==> config.mk <==
export PLATFORM = asap7
export DESIGN_NAME = atm_counter_reader_flat
export DESIGN_NICKNAME = d
export VERILOG_FILES = /design/src/rtl/atm_counter_reader_pkg.sv /design/src/rtl/atm_counter_reader_if.sv /design/src/rtl/atm_counter_reader_ack_timeout_cnt.sv /design/src/rtl/atm_counter_reader.sv /design/src/flat_wrapper.sv
export SDC_FILE = /design/constraint.sdc
export NUM_CORES = 1
export LEC_CHECK = 0
export BUFFER_PORTS_ARGS = -buffer_cell BUFx2_ASAP7_75t_R
export CAP_MARGIN = 10
export CORE_MARGIN = 1
export CORE_UTILIZATION = 50
export CORNER = BC
export DETAILED_ROUTE_END_ITERATION = 8
export GPL_ROUTABILITY_DRIVEN = 0
export PLACE_DENSITY = 0.75
export SYNTH_ARGS = -nofsm -noshare
export SYNTH_HDL_FRONTEND = slang
export SYNTH_SLANG_ARGS = --single-unit
==> constraint.sdc <==
# times in ps, capacitances in fF
create_clock -name clk -period 435 [get_ports clk]
set_input_delay 21.75 -clock clk [delete_from_list [all_inputs] [get_ports clk]]
set_output_delay 21.75 -clock clk [all_outputs]
set_load 5 [all_outputs]
==> src/rtl/atm_counter_reader_pkg.sv <==
// Shared definitions for the 64-bit atomic counter reader and its responder:
// bus widths, word-select encoding and the reader FSM state encoding.
package atm_counter_reader_pkg;

    localparam int CNT_W = 32;
    localparam int VAL_W = 64;

    // Word select carried on atomic_o alongside req_o.
    localparam logic SEL_LO = 1'b1;
    localparam logic SEL_HI = 1'b0;

    typedef logic [2:0] state_t;

    localparam state_t ST_IDLE     = 3'd0;
    localparam state_t ST_REQ_HI1  = 3'd1;
    localparam state_t ST_WAIT_HI1 = 3'd2;
    localparam state_t ST_REQ_LO   = 3'd3;
    localparam state_t ST_WAIT_LO  = 3'd4;
    localparam state_t ST_REQ_HI2  = 3'd5;
    localparam state_t ST_WAIT_HI2 = 3'd6;

    function automatic logic [1:0] sat_retries(input logic [7:0] n);
        return (n > 8'd3) ? 2'd3 : n[1:0];
    endfunction

endpackage

==> src/rtl/atm_counter_reader_if.sv <==
// Read port between the snapshot reader (master) and the counter responder (slave).
// Handshake: req_o is a one-cycle request with atomic_o selecting the word; the
// responder answers with ack_i high for one cycle, count_i valid only while ack_i=1.
interface atm_counter_reader_if;
    import atm_counter_reader_pkg::*;

    logic             req_o;
    logic             atomic_o;
    logic             ack_i;
    logic [CNT_W-1:0] count_i;

    modport master (output req_o, output atomic_o, input ack_i, input count_i);
    modport slave  (input req_o, input atomic_o, output ack_i, output count_i);

endinterface

==> src/rtl/atm_counter_reader_ack_timeout_cnt.sv <==
// Loadable down-counter that flags when ACK_TIMEOUT wait cycles have elapsed
// without an acknowledge.
module ack_timeout_cnt #(
    parameter int ACK_TIMEOUT = 8
) (
    input  logic clk,
    input  logic rst,
    input  logic load,
    input  logic en,
    output logic expired
);

    localparam int W = $clog2(ACK_TIMEOUT + 1);
    // Loaded with N-1 so expiry lands on the N-th wait cycle.
    localparam logic [W-1:0] LOAD_VAL = W'(ACK_TIMEOUT - 1);

    logic [W-1:0] count;

    always_ff @(posedge clk) begin
        if (rst) begin
            count <= '0;
        end else if (load) begin
            count <= LOAD_VAL;
        end else if (en && (count != '0)) begin
            count <= count - W'(1);
        end
    end

    assign expired = en && (count == '0);

endmodule

==> src/rtl/atm_counter_reader.sv <==
// Tear-free 64-bit snapshot of the atomic event counter using a high/low/high
// read sequence over the 32-bit read port, with bounded retries and ack timeout.
module atm_counter_reader
    import atm_counter_reader_pkg::*;
#(
    parameter int ACK_TIMEOUT = 8,
    parameter int MAX_RETRY   = 3
) (
    input  logic                         clk,
    input  logic                         rst,
    input  logic                         start_i,
    atm_counter_reader_if.master         bus,
    output logic                         busy_o,
    output logic                         valid_o,
    output logic [VAL_W-1:0]             value_o,
    output logic [1:0]                   retries_o,
    output logic                         err_o,
    output logic [2:0]                   fsm_state
);

    localparam logic [7:0] MAX_R = 8'(MAX_RETRY);

    state_t           state;
    logic [CNT_W-1:0] hi1;
    logic [CNT_W-1:0] lo;
    logic [7:0]       retry_cnt;
    logic             in_req;
    logic             in_wait;
    logic             timed_out;
    logic             accept;

    assign in_req  = (state == ST_REQ_HI1) || (state == ST_REQ_LO) || (state == ST_REQ_HI2);
    assign in_wait = (state == ST_WAIT_HI1) || (state == ST_WAIT_LO) || (state == ST_WAIT_HI2);

    // A start landing on the completion pulse is dropped, not queued.
    assign accept = (state == ST_IDLE) && start_i && !valid_o && !err_o;

    ack_timeout_cnt #(
        .ACK_TIMEOUT(ACK_TIMEOUT)
    ) u_timer (
        .clk     (clk),
        .rst     (rst),
        .load    (in_req),
        .en      (in_wait),
        .expired (timed_out)
    );

    always_ff @(posedge clk) begin
        if (rst) begin
            state     <= ST_IDLE;
            hi1       <= '0;
            lo        <= '0;
            retry_cnt <= '0;
            value_o   <= '0;
            retries_o <= '0;
            valid_o   <= 1'b0;
            err_o     <= 1'b0;
        end else begin
            valid_o <= 1'b0;
            err_o   <= 1'b0;
            case (state)
                ST_IDLE: begin
                    if (accept) begin
                        retry_cnt <= '0;
                        state     <= ST_REQ_HI1;
                    end
                end
                ST_REQ_HI1: state <= ST_WAIT_HI1;
                ST_WAIT_HI1: begin
                    if (bus.ack_i) begin
                        hi1   <= bus.count_i;
                        state <= ST_REQ_LO;
                    end else if (timed_out) begin
                        err_o     <= 1'b1;
                        retries_o <= sat_retries(retry_cnt);
                        state     <= ST_IDLE;
                    end
                end
                ST_REQ_LO: state <= ST_WAIT_LO;
                ST_WAIT_LO: begin
                    if (bus.ack_i) begin
                        lo    <= bus.count_i;
                        state <= ST_REQ_HI2;
                    end else if (timed_out) begin
                        err_o     <= 1'b1;
                        retries_o <= sat_retries(retry_cnt);
                        state     <= ST_IDLE;
                    end
                end
                ST_REQ_HI2: state <= ST_WAIT_HI2;
                ST_WAIT_HI2: begin
                    if (bus.ack_i) begin
                        if (bus.count_i == hi1) begin
                            value_o   <= {bus.count_i, lo};
                            valid_o   <= 1'b1;
                            retries_o <= sat_retries(retry_cnt);
                            state     <= ST_IDLE;
                        end else if (retry_cnt < MAX_R) begin
                            // High word moved: the new high becomes the reference, re-read low only.
                            retry_cnt <= retry_cnt + 8'd1;
                            hi1       <= bus.count_i;
                            state     <= ST_REQ_LO;
                        end else begin
                            err_o     <= 1'b1;
                            retries_o <= sat_retries(retry_cnt);
                            state     <= ST_IDLE;
                        end
                    end else if (timed_out) begin
                        err_o     <= 1'b1;
                        retries_o <= sat_retries(retry_cnt);
                        state     <= ST_IDLE;
                    end
                end
                default: state <= ST_IDLE;
            endcase
        end
    end

    assign bus.req_o    = in_req;
    assign bus.atomic_o = (state == ST_REQ_LO) ? SEL_LO : SEL_HI;
    assign busy_o       = (state != ST_IDLE) || valid_o || err_o;
    assign fsm_state    = state;

endmodule

==> src/flat_wrapper.sv <==
// flat-port wrapper written by rule: the top's interface ports become plain ports
module atm_counter_reader_flat import atm_counter_reader_pkg::*;
#(
    parameter int ACK_TIMEOUT = 8,
    parameter int MAX_RETRY   = 3
)
  (clk, rst, start_i, busy_o, valid_o, value_o, retries_o, err_o, fsm_state, bus_req_o, bus_atomic_o, bus_ack_i, bus_count_i);
  atm_counter_reader_if bus_i ();
  input  logic clk;
  input  logic rst;
  input  logic start_i;
  output logic busy_o;
  output logic valid_o;
  output logic [VAL_W-1:0] value_o;
  output logic [1:0] retries_o;
  output logic err_o;
  output logic [2:0] fsm_state;
  output wire logic [$bits(bus_i.req_o)-1:0] bus_req_o;
  output wire logic [$bits(bus_i.atomic_o)-1:0] bus_atomic_o;
  input wire logic [$bits(bus_i.ack_i)-1:0] bus_ack_i;
  input wire logic [$bits(bus_i.count_i)-1:0] bus_count_i;
  assign bus_req_o = bus_i.req_o;
  assign bus_atomic_o = bus_i.atomic_o;
  assign bus_i.ack_i = bus_ack_i;
  assign bus_i.count_i = bus_count_i;
  atm_counter_reader #(.ACK_TIMEOUT(ACK_TIMEOUT), .MAX_RETRY(MAX_RETRY)) u_core (.clk(clk), .rst(rst), .start_i(start_i), .bus(bus_i), .busy_o(busy_o), .valid_o(valid_o), .value_o(value_o), .retries_o(retries_o), .err_o(err_o), .fsm_state(fsm_state));
endmodule
==> summary by stage, run 1 <==
Outcome
The flow ran to the end, and the final reports show no timing, DRC or antenna violations.

Synth
Summing every instance area after synthesis gives 100 um2. The synthesis warning total is 1. The simple logic cell fraction of the synthesized area is between 10% and 20%. The number of different library cells in the post-synthesis netlist is 26. After synthesis, the largest family of logic cells by area is compound AO/OA/AOI/OAI gates. Sequential elements use between 40% and 50% of the synthesized area. The synthesized area per cell is 0.135 um2. The compound-cell area share of the yosys netlist is 25.5%. Sorting the synthesized cells by area gives the leading types as DFFHQNx1_ASAP7_75t_R (43%), OA211x2_ASAP7_75t_R (15%), NAND2x1_ASAP7_75t_R (9.3%), AO211x2_ASAP7_75t_R (7.4%), INVx1_ASAP7_75t_R (6.6%). Summing the areas of all fa, ha and maj instances in the mapped netlist gives 0% of the synthesized area. The cell accounting for the most synthesized area is DFFHQNx1_ASAP7_75t_R. The post-synthesis xor/xnor area fraction is under 10%. When the netlist entered floorplanning its net count stood at between 700 and 800. Counting every instance in the synthesized netlist gives 743. The top cell type's share of synthesized area is between 40% and 50%. The async set-or-reset flop fraction in the synthesized netlist is 0%. The synthesized design contains 147 register bits.

The most used flip-flop cell after synthesis is DFFHQNx1_ASAP7_75t_R.

Clocking
The number of buffers inserted during clock tree synthesis is 17. The number of hold buffers added after cts is 70. The quantity of gates resized following cts is 0. In this run the number of H-tree levels came out at 4. The cell at the root of the clock tree is BUFx4_ASAP7_75t_R. The clock drives roughly 150 sinks. The later pin in the worst-skew pair is clocked with a latency of approximately 64 ps. Clock-pin slew was measured on the worst setup and hold paths at 13 ps. The CTS tree is built. The number of setup buffers added after CTS is 0. The clock passes through at most 2 buffers.

Critical path
The required time of the worst setup path is 489 ps. The kind of critical path is flop to flop. The largest driver fanout on the critical path is 42. The nature of the critical path endpoint is a flop. The critical path data arrival time is roughly 360 ps.

STA classifies the critical path startpoint as a flop.

Timing
Headroom to the max-slew limit came out at around 56%. The highest clock rate is around 3300 MHz. The setup TNS is 0 ps. The clock arrives with 5.22 ps of skew. The count of final hold-check violations is 0.

The clock period could shrink to 306 ps. Setup repair after global routing left no endpoint under its margin. The final period utilization is a little over two thirds. The post-layout worst setup margin is 129 ps.

The number of failing setup endpoints in the final timing report is 0. For the pin with the worst max-slew slack, the measured transition is 140 ps. The number of slew-limit violations in the final report came to 0.

Drt
The post-detailed-route count of antenna-violating nets is 0. Across all layers, the routed design uses 6900 vias. Before antenna repair, the detailed router went through 4 iterations. In this run, the number of DRC markers left after iteration 0 of detailed routing was ~200. In the routed design, unresolved DRC markers number 0. The via-per-instance ratio is 6.81. After detailed routing, the average wire length per cell comes to 1.95 um.

The routed wire length is 1980 um.

Global route
Across every metal layer, demand over resource in global routing totals a little under a tenth. The first-pass GRT wire length is 3150 um. The global-route congestion overflow total is 0. The via count of the first global-routing pass is approximately 6300. The largest net degree at the start of global routing is 86.

Power and ir drop
The analysis attributes to cell leakage a power of 78.7 nW. In this run the power density over the cells is 12100 mW/mm2. The worst-case IR drop observed on VDD is 0.00468 V.

Floorplanning
The boundary pin count is 110. The chip height is 16.2 um. The floorplan row count is 52. From left edge to right edge, the die measures approximately 16 um. The initial cell density of the core is 50.6%.

The die footprint is 261 um2. The placeable core region is ~200 um2.

Cells and area
The total number of nets in the final design is 932. The number of diodes added for antenna fixing is 0. Of the cells placed in the final design, the portion with a size suffix greater than 1 is 47.6%.

The signed area change from the synthesized netlist to the final layout is 20.2%. With fillers left out, the area of the finished cells amounts to 120 um2.

Min path
The min-delay analysis places its worst path in the category input port to flop.

Place
In this run the cell area measured after placement is 108 um2. OpenSTA, run right after detailed placement, puts the worst setup slack at 135 ps. The final HPWL from detailed placement is 1180 um. Input and output buffers added on the ports amount to 109.

Flow run
The number of max-capacitance violations reported is 0.
-- path summary, 6_finish.rpt --
| path | start | end | slack [ps] | cells after the start |
|---|---|---|---|---|
| worst max register to register | u_core.hi1[31] | u_core.value_o[5] | 129 | 7 |
| worst min-delay path | bus_ack_i | u_core.fsm_state[0] | 2 | 4 |
| worst max-delay path | u_core.hi1[31] | u_core.value_o[5] | 129 | 7 |
| worst min register to register | u_core.retry_cnt[7] | u_core.retry_cnt[7] | 42 | 2 |
-- state kept, by name, summed over array words and instances (netlist names) --
signal / cells
u_core.value_o: 64
u_core.retry_cnt: 8
u_core.hi1: 32
u_core.lo: 32
u_core.err_o: 1
u_core.retries_o: 2
u_core.fsm_state: 3
u_core.valid_o: 1
u_core.u_timer.count: 4
-- worst max-delay path, stage by stage, from the launching register on --
cell                  delay, ps
DFFHQNx1_ASAP7_75t_R         40
XNOR2x2_ASAP7_75t_R          26
OR4x1_ASAP7_75t_R            29
OR5x1_ASAP7_75t_R            27
OR4x2_ASAP7_75t_R            82
BUFx6f_ASAP7_75t_R           41
NAND2x1_ASAP7_75t_R          14
OA211x2_ASAP7_75t_R          21
-- cells in the final DEF, fill, tap and decap left out, drive strengths merged --
master,Yosys,final
BUF,55,218
INV,151,153
DFFHQN,147,147
OA211,129,129
NAND2,107,107
XNOR2,34,34
AO211,32,32
OR4,18,18
AND3,17,17
AO21,9,9
OA21,7,7
NOR2,6,6
AND2,6,6
OR3,5,5
AND4,4,4
OR5,3,3
AOI221,3,3
AOI21,2,2
OAI21,2,2
AND5,2,2
AOI211,2,2
OR2,1,1
AO32,1,1
CKINVDC,0,1
-- Yosys cell counts (2+ instances only) --
cell	number
AOI211x1_ASAP7_75t_R	2
AND4x1_ASAP7_75t_R	4
NOR2x1_ASAP7_75t_R	6
OR3x1_ASAP7_75t_R	5
XNOR2x2_ASAP7_75t_R	34
AND2x2_ASAP7_75t_R	6
DFFHQNx1_ASAP7_75t_R	147
AOI21x1_ASAP7_75t_R	2
AOI221x1_ASAP7_75t_R	3
NAND2x1_ASAP7_75t_R	107
OAI21x1_ASAP7_75t_R	2
BUFx3_ASAP7_75t_R	7
OA21x2_ASAP7_75t_R	7
BUFx6f_ASAP7_75t_R	4
BUFx2_ASAP7_75t_R	42
OR5x1_ASAP7_75t_R	3
OA211x2_ASAP7_75t_R	129
AO21x1_ASAP7_75t_R	9
INVx1_ASAP7_75t_R	151
AO211x2_ASAP7_75t_R	32
BUFx4f_ASAP7_75t_R	2
AND5x1_ASAP7_75t_R	2
AND3x1_ASAP7_75t_R	17
OR4x1_ASAP7_75t_R	18
-- kinds of logic after synthesis --
kind of cell,count (synthesis)
flip-flops,147
buffers and inverters,206
AO/OA/AOI/OAI,187
XOR/XNOR,34
AND/OR/NAND/NOR,169
-- where the power goes --
| group | switching [mW] | internal (mW) |
|---|---|---|
| Combinational | 0.0961 | 0.120 |
| Clock | 0.214 | 0.458 |
| Sequential | 0.0189 | 0.547 |
| Total | 0.329 | 1.12 |
-- metal layers --
metal / vias up / routed length (um) / global-route usage, % / part of all wire (%)
M1: 2779 / - / - / -
M6: 0 / 0 / 0 / 0
M4: 76 / 183 / 2.75 / 9.3
M2: 3687 / 793 / 22.1 / 40
M5: 0 / 62 / 2.51 / 3.1
M7: - / 0 / 0 / 0
M3: 358 / 938 / 17.9 / 47
-- per-stage QoR --
stage          cells  util, %  power, mW  hold slack [ps]
5_1_grt         1013     60.9       1.48             2.18
3_3_place_gp     910     54.4      0.778             40.6
3_5_place_dp     911     54.6      0.781             41.0
6_report        1013     60.9       1.45             2.01
4_1_cts         1013     60.9       1.46             1.86
2_1_floorplan    743        -      0.751             25.8
-- cell type report --
type	instances	area, um2
fillers	968	77.4
multi-input cells	390	46.3
flip-flops and latches	147	42.9
repair buffers	189	14.3
clock buffers	29	6.87
inverters	151	6.62
well taps	104	3.03
clock inverters	3	0.510
(Power assumes the default switching activity.)
==> inputs of run 2 (changes only) <==
==> constraint.sdc (replaced) <==
# times in ps, capacitances in fF
create_clock -name clk -period 306 [get_ports clk]
set_input_delay 15.3 -clock clk [delete_from_list [all_inputs] [get_ports clk]]
set_output_delay 15.3 -clock clk [all_outputs]
set_load 5 [all_outputs]
==> run 2 against run 1 <==
  * Power increased by 29%
  * Non-clock buffer count up 7
  * Final area decreased by 1.1%
  * Sequential power up 42%
  * Routed wire length fell by 0.91%
  * Count of clock-buffer cells in the layout fell by 3
  * Register-to-register slack got worse by 93 ps
  * Final cell count is 0.59% higher
  * Critical path type unchanged
  * Largest cell class unchanged
==> summary by stage, run 2 (synthesis results as in run 1) <==
Outcome
Run status: finished clean (unchanged).

Global route
The global-route congestion overflow total is 0 (unchanged). The overall routing resource usage is 9.22% (was 9.28%). The via count of the first global-routing pass is 6368 (was 6346). The largest net degree at the start of global routing is 69 (was 86). The first-pass GRT wire length is 3140 um (was 3150 um).

Timing
The count of final hold-check violations is 0 (unchanged). The setup TNS is 0 ps (unchanged). The minimum clock period after layout is 270 ps (was 306 ps). The worst slew margin relative to its limit came to 35.3% (was 56.1%).

The number of slew-limit violations in the final report is 0 (unchanged). The number of failing setup endpoints in the final timing report is 0 (unchanged). The worst-case clock skew is 5.28 ps (was 5.22 ps). The transition time of the tightest slew-check pin was 207 ps (was 140 ps). The final period utilization is 88.1% (was 70.3%). RSZ-0062 raised after global routing: false (unchanged). The highest clock rate came to 3710 MHz (was 3270 MHz).

Drt
The initial DRC count is 254 (was 198). The wire length on M3 is 945 um (was 938 um). The via-per-instance ratio is 6.86 (was 6.81).

The routed wire length is 1960 um (was 1980 um). The total via count after detailed routing is 6989 (was 6900). The number of remaining DRC errors was 0 (unchanged). The routed wire length on M4 came to 176 um (was 183 um).

The detailed-router iteration count before antenna repair is 4 (unchanged). The wire length per cell after detailed routing is 1.92 um (was 1.95 um). The M2 routed wirelength after detailed routing is 776 um (was 793 um). The post-detailed-route count of antenna-violating nets is 0 (unchanged).

Cells and area
The total number of nets in the final design is 939 (was 932). The register with the most flip-flops is u_core.value_o (unchanged). The number of diodes added for antenna fixing is 0 (unchanged). The most common cell after layout, fill and taps aside is BUFx2_ASAP7_75t_R (unchanged). The number of flip-flops in the largest register was 64 (unchanged). The share of layout cells above drive strength 1 is 48.0% (was 47.6%). Largest registers: u_core.value_o: 64 flops, u_core.hi1: 32 flops, u_core.lo: 32 flops (unchanged).

Commonest non-fill, non-tap cells in the layout: BUFx2_ASAP7_75t_R (185), INVx1_ASAP7_75t_R (150), DFFHQNx1_ASAP7_75t_R (147), OA211x2_ASAP7_75t_R (129), NAND2x1_ASAP7_75t_R (107) (was BUFx2_ASAP7_75t_R (181), INVx1_ASAP7_75t_R (150), DFFHQNx1_ASAP7_75t_R (147), OA211x2_ASAP7_75t_R (129), NAND2x1_ASAP7_75t_R (107)). The final-layout fill cell count is 955 (was 968). The signed area change from the synthesized netlist to the final layout was 18.9% (was 20.2%).

Critical path
The largest driver fanout on the critical path was 52 (was 42). The number of cell instances on the worst register-to-register path is 7 (unchanged). The worst reg2reg path startpoint is u_core.hi1[24] (was u_core.hi1[31]).

The startpoint of the worst setup timing path is u_core.hi1[24] (was u_core.hi1[31]). The critical path data arrival time is 322 ps (was 360 ps). The nature of the critical path endpoint was a flop (unchanged). The critical path endpoint is u_core.value_o[36] (was u_core.value_o[5]). The kind of critical path is flop to flop (unchanged).

The required time of the worst setup path was 358 ps (was 489 ps). The worst flop-to-flop path endpoint was u_core.value_o[36] (was u_core.value_o[5]). The reg2reg setup slack is 36 ps (was 129 ps). The launching element type of the critical path was a flop (unchanged).

Min path
The number of cells traversed by the worst hold path is 4 (unchanged). The path class of the lowest-slack min-delay path is input port to flop (unchanged).

Clocking
The H-tree level count came to 4 (unchanged). The number of hold buffers added after cts is 74 (was 70). The maximum number of buffers from clock root to sink is 2 (unchanged). The clock network latency to the later pin of the worst-skew pair is 63 ps (was 64 ps). The clock input transition at the sequential cells of the worst setup and hold paths came to 13 ps (about the same). The number of buffers inserted during clock tree synthesis was 17 (unchanged). The quantity of gates resized following cts is 0 (unchanged). The number of setup buffers added after CTS is 0 (unchanged). The count of clock tree sinks is 147 (unchanged).

The CTS tree is built (unchanged). The cell at the root of the clock tree is BUFx4_ASAP7_75t_R (unchanged).

Floorplanning
The chip height came to 16.2 um (unchanged). The initial cell density of the core is 50.6% (unchanged). The placeable core region came to 198 um2 (unchanged).

The floorplan row count is 52 (unchanged). The boundary pin count came to 110 (unchanged). The horizontal die dimension is 16.2 um (unchanged). The die footprint is 261 um2 (unchanged).

Power and ir drop
The switching share of power is 24.1% (was 22.6%). The clock power share is 40.5% (was 46.2%). The power spent charging and discharging nets was 0.451 mW (was 0.329 mW).

The maximum resistive drop on vdd is 0.00492 V (was 0.00468 V). The power per standard cell area is 15700 mW/mm2 (was 12100 mW/mm2). The sequential cell fraction of total power is 42.8% (was 38.9%). The static leakage power is 77.2 nW (was 78.7 nW). The cell internal power dissipation is 1.42 mW (was 1.12 mW). The portion of total power attributed to combinational logic is 16.6% (was 14.8%). The overall power consumption is 1.87 mW (was 1.45 mW).

Place
The final HPWL from detailed placement came to 1180 um (about the same). The count of input and output buffers came to 109 (unchanged).

Flow run
The number of max-capacitance violations reported was 0 (unchanged).
==> run 2: cell types whose count changed in the layout (fill, tap and decap cells not counted), moves of 2 or more <==
| cell | before | now |
|---|---|---|
| BUFx4f_ASAP7_75t_R | 0 | 2 |
| BUFx24_ASAP7_75t_R | 5 | 1 |
| BUFx2_ASAP7_75t_R | 181 | 185 |
| BUFx6f_ASAP7_75t_R | 3 | 6 |
| INVx3_ASAP7_75t_R | 1 | 4 |
==> run 2: area by class of cell <==
cell class | instances | area, um2 | share of cell area (%)
clock inverter | 5 | 0.394 | 0.330
clock buffer | 26 | 5.12 | 4.30
multi-input combinational | 390 | 46.3 | 38.9
tap | 104 | 3.03 | 2.55
sequential | 147 | 42.9 | 36.0
inverter | 151 | 6.62 | 5.56
timing repair buffer | 196 | 14.8 | 12.4
==> run 2: routing by layer <==
metal  vias to the layer above  GRT usage [%]  part of all wire [%]
M1                        2792              -                     -
M2                        3738           21.7                    40
M3                         383           18.2                    48
M4                          76           2.73                   9.0
M5                           0           2.28                   3.1
M6                           0              0                     0
M7                           -              0                     0
==> run 2: stage by stage <==
step / setup WS, ps / hold slack (ps) / utilization (%) / cell area, um2 / instances
global placement: 55.0 / 40.5 / 54.7 / 108 / 914
global route: 46.9 / 0.454 / 60.2 / 119 / 1019
CTS: 55.8 / 0.111 / 60.2 / 119 / 1019
finish: 36.5 / 1.57 / 60.2 / 119 / 1019
detailed placement: 54.1 / 40.4 / 54.7 / 108 / 914
floorplan: 59.9 / 19.3 / - / 100 / 743
==> run 2: how the worst min path moves through the flow <==
stage	startpoint	end	slack, ps
CTS	bus_count_i[18]	u_core.lo[18]	0.1
detailed placement	u_core.retry_cnt[7]	u_core.retry_cnt[7]	40
finish	bus_count_i[18]	u_core.lo[18]	2
global route	bus_count_i[23]	u_core.lo[23]	0.5
floorplan	rst	u_core.retry_cnt[7]	19
global placement	u_core.retry_cnt[7]	u_core.retry_cnt[7]	40
==> run 2: power by group through the flow <==
stage	Clock [mW]	Sequential, mW	Combinational (mW)
floorplan	0	0.819	0.248
global placement	0	0.825	0.285
detailed placement	0	0.825	0.287
CTS	0.764	0.803	0.311
global route	0.787	0.804	0.324
finish	0.759	0.802	0.312
==> run 2: worst max-delay path, stage by stage, from the launching register on <==
cell                  delay (ps)
DFFHQNx1_ASAP7_75t_R          41
XNOR2x2_ASAP7_75t_R           27
OR4x1_ASAP7_75t_R             30
OR4x1_ASAP7_75t_R             25
OR4x2_ASAP7_75t_R             37
BUFx6f_ASAP7_75t_R            22
NAND2x1_ASAP7_75t_R           21
OA211x2_ASAP7_75t_R           23
==> inputs of run 3 (changes only) <==
--- a/config.mk
+++ b/config.mk
@@ -12,7 +12,7 @@
 export CORNER = BC
 export DETAILED_ROUTE_END_ITERATION = 8
 export GPL_ROUTABILITY_DRIVEN = 0
-export PLACE_DENSITY = 0.75
+export PLACE_DENSITY = 0.74
 export SYNTH_ARGS = -nofsm -noshare
 export SYNTH_HDL_FRONTEND = slang
 export SYNTH_SLANG_ARGS = --single-unit
==> run 3 against run 2 <==
  * Die area did not move
  * Routed wire length rose by 1.5%
  * Power rose by 6.0%
  * Critical path type unchanged
  * Highest routed layer unchanged
==> summary by stage, run 3 (synthesis results as in run 1) <==
Power and ir drop
The portion of total power attributed to combinational logic is 15.6% (was 16.6%). The clock power share is 44.0% (was 40.5%). The power spent charging and discharging nets is 0.469 mW (was 0.451 mW). The static leakage power is 78.9 nW (was 77.2 nW). The power per standard cell area is 16500 mW/mm2 (was 15700 mW/mm2).

The maximum resistive drop on vdd came to 0.00457 V (was 0.00492 V). The sequential cell fraction of total power was 40.4% (was 42.8%). The switching share of power is 23.6% (was 24.1%). The cell internal power dissipation came to 1.52 mW (was 1.42 mW).

Drt
The total via count after detailed routing was 6931 (was 6989). The wire length on M3 is 945 um (unchanged). The initial DRC count is 214 (was 254). The M2 routed wirelength after detailed routing was 771 um (was 776 um). The wire length per cell after detailed routing is 1.95 um (was 1.92 um). The via-per-instance ratio is 6.80 (was 6.86).

The post-detailed-route count of antenna-violating nets is 0 (unchanged). The number of remaining DRC errors came to 0 (unchanged). The routed wire length is 1990 um (was 1960 um). The routed wire length on M4 is 213 um (was 176 um). The detailed-router iteration count before antenna repair came to 4 (unchanged).

Cells and area
The final non-filler cell total was 1020 (was 1019). The most common cell after layout, fill and taps aside is BUFx2_ASAP7_75t_R (unchanged). The final-layout fill cell count is 976 (was 955). The sequential cell area in the final layout came to 42.9 um2 (unchanged). The number of diodes added for antenna fixing is 0 (unchanged). The number of flip-flops in the largest register was 64 (unchanged). Largest registers: u_core.value_o: 64 flops, u_core.hi1: 32 flops, u_core.lo: 32 flops (unchanged). The signed area change from the synthesized netlist to the final layout was 20.1% (was 18.9%). The share of layout cells above drive strength 1 came to 48.0% (about the same).

Commonest non-fill, non-tap cells in the layout: BUFx2_ASAP7_75t_R (181), INVx1_ASAP7_75t_R (150), DFFHQNx1_ASAP7_75t_R (147), OA211x2_ASAP7_75t_R (129), NAND2x1_ASAP7_75t_R (107) (was BUFx2_ASAP7_75t_R (185), INVx1_ASAP7_75t_R (150), DFFHQNx1_ASAP7_75t_R (147), OA211x2_ASAP7_75t_R (129), NAND2x1_ASAP7_75t_R (107)). The total number of nets in the final design came to 941 (was 939). The total area of multi-input combinational cells is 46.3 um2 (unchanged). The utilization of the core after routing is 60.8% (was 60.2%). The register with the most flip-flops was u_core.value_o (unchanged).

Floorplanning
The initial cell density of the core is 50.6% (unchanged). The chip height is 16.2 um (unchanged). The horizontal die dimension is 16.2 um (unchanged). The boundary pin count is 110 (unchanged). The floorplan row count came to 52 (unchanged). The placeable core region was 198 um2 (unchanged). The die footprint was 261 um2 (unchanged).

Critical path
The launching element type of the critical path is a flop (unchanged). The reg2reg setup slack is 42 ps (was 36 ps). The worst reg2reg path startpoint is u_core.hi1[31] (was u_core.hi1[24]). The required time of the worst setup path was 359 ps (was 358 ps).

The worst flop-to-flop path endpoint was u_core.value_o[12] (was u_core.value_o[36]). The number of cell instances on the worst register-to-register path was 7 (unchanged). The critical path data arrival time was 317 ps (was 322 ps).

The largest driver fanout on the critical path is 33 (was 52). The nature of the critical path endpoint is a flop (unchanged). The kind of critical path is flop to flop (unchanged).

Clocking
The CTS tree is built (unchanged). The H-tree level count is 4 (unchanged). The count of clock tree sinks is 147 (unchanged).

The clock network latency to the later pin of the worst-skew pair is 62 ps (was 63 ps). The maximum number of buffers from clock root to sink was 2 (unchanged). The cell at the root of the clock tree was BUFx4_ASAP7_75t_R (unchanged). The number of buffers inserted during clock tree synthesis came to 17 (unchanged).

The number of setup buffers added after CTS came to 0 (unchanged). The clock input transition at the sequential cells of the worst setup and hold paths is 12 ps (was 13 ps).

Timing
The worst slew margin relative to its limit is 68.3% (was 35.3%). The worst-case clock skew is 3.52 ps (was 5.28 ps). The post-layout worst setup margin is 41.9 ps (was 36.5 ps). The transition time of the tightest slew-check pin was 101 ps (was 207 ps). The minimum clock period after layout came to 264 ps (was 270 ps). The number of slew-limit violations in the final report is 0 (unchanged). The highest clock rate came to 3790 MHz (was 3710 MHz). RSZ-0062 raised after global routing: false (unchanged). The hold slack is 2.77 ps (was 1.57 ps). The number of failing setup endpoints in the final timing report is 0 (unchanged). The final period utilization was 86.3% (was 88.1%).

The count of final hold-check violations came to 0 (unchanged). The setup TNS is 0 ps (unchanged).

Global route
The first-pass GRT wire length came to 3150 um (was 3140 um). The overall routing resource usage is 9.28% (was 9.22%). The global-route congestion overflow total is 0 (unchanged). The largest net degree at the start of global routing came to 52 (was 69). The via count of the first global-routing pass is 6236 (was 6368).

Place
The minimum setup slack after placement came to 44.9 ps (was 54.1 ps). The number of cells in the design after placement is 918 (was 914). The count of input and output buffers is 109 (unchanged). The final HPWL from detailed placement is 1230 um (was 1180 um).

Flow run
The number of max-capacitance violations reported is 0 (unchanged).

Outcome
Run status: finished clean (unchanged).

Min path
The worst min-delay path startpoint is rst (was bus_count_i[18]). The number of cells traversed by the worst hold path is 5 (was 4). The sink of the worst hold path is u_core.retry_cnt[1] (was u_core.lo[18]).

The path class of the lowest-slack min-delay path is input port to flop (unchanged).
run 3: worst max-delay path, cell delays in order (launching register included):
cell	delay, ps
DFFHQNx1_ASAP7_75t_R	42
XNOR2x2_ASAP7_75t_R	27
OR4x1_ASAP7_75t_R	29
OR5x1_ASAP7_75t_R	27
OR4x2_ASAP7_75t_R	53
BUFx6f_ASAP7_75t_R	31
NAND2x1_ASAP7_75t_R	14
OA211x2_ASAP7_75t_R	21
run 3: how the worst max path moves through the flow:
stage | startpoint | endpoint | slack [ps] | cells past startpoint
floorplan | u_core.hi1[28] | u_core.hi1[24] | 60 | 8
global placement | u_core.hi1[11] | u_core.value_o[17] | 48 | 7
detailed placement | u_core.hi1[31] | u_core.value_o[15] | 45 | 7
CTS | u_core.hi1[31] | u_core.value_o[9] | 48 | 7
global route | u_core.hi1[31] | u_core.value_o[9] | 36 | 7
finish | u_core.hi1[31] | u_core.value_o[12] | 42 | 7
run 3: layout make-up:
class / instances / share of cell area (%)
multi-input cells: 390 / 38.5
clock buffers: 24 / 4.91
clock inverters: 6 / 0.448
repair buffers: 198 / 12.5
well taps: 104 / 2.52
inverters: 151 / 5.50
flip-flops and latches: 147 / 35.6
run 3: routing by layer:
metal | track usage [%] | up-vias | share of wire, %
M7 | 0 | - | 0
M6 | 0 | 0 | 0
M5 | 2.64 | 0 | 3.0
M4 | 2.85 | 73 | 11
M3 | 17.7 | 385 | 48
M2 | 22.2 | 3678 | 39
M1 | - | 2795 | -
run 3: power groups by stage:
| stage | registers [mW] | logic (mW) | clock network [mW] |
|---|---|---|---|
| 2_1_floorplan | 0.819 | 0.248 | 0 |
| 3_3_place_gp | 0.824 | 0.285 | 0 |
| 3_5_place_dp | 0.825 | 0.287 | 0 |
| 4_1_cts | 0.802 | 0.311 | 0.879 |
| 5_1_grt | 0.803 | 0.324 | 0.900 |
| 6_report | 0.802 | 0.311 | 0.873 |
run 3: timing repair:
action / 4_1_cts / 5_1_grt
endpoints found under the setup margin: 0 / 0
resized for setup: 0 / 0
hold buffers: 72 / 0
endpoints found under the hold margin: 110 / 0
run 3: through the flow:
| stage | area, um2 | power [mW] |
|---|---|---|
| after floorplan | 100 | 1.07 |
| after global placement | 109 | 1.11 |
| after detailed placement | 109 | 1.11 |
| after CTS | 120 | 1.99 |
| after global routing | 120 | 2.03 |
| final | 120 | 1.99 |
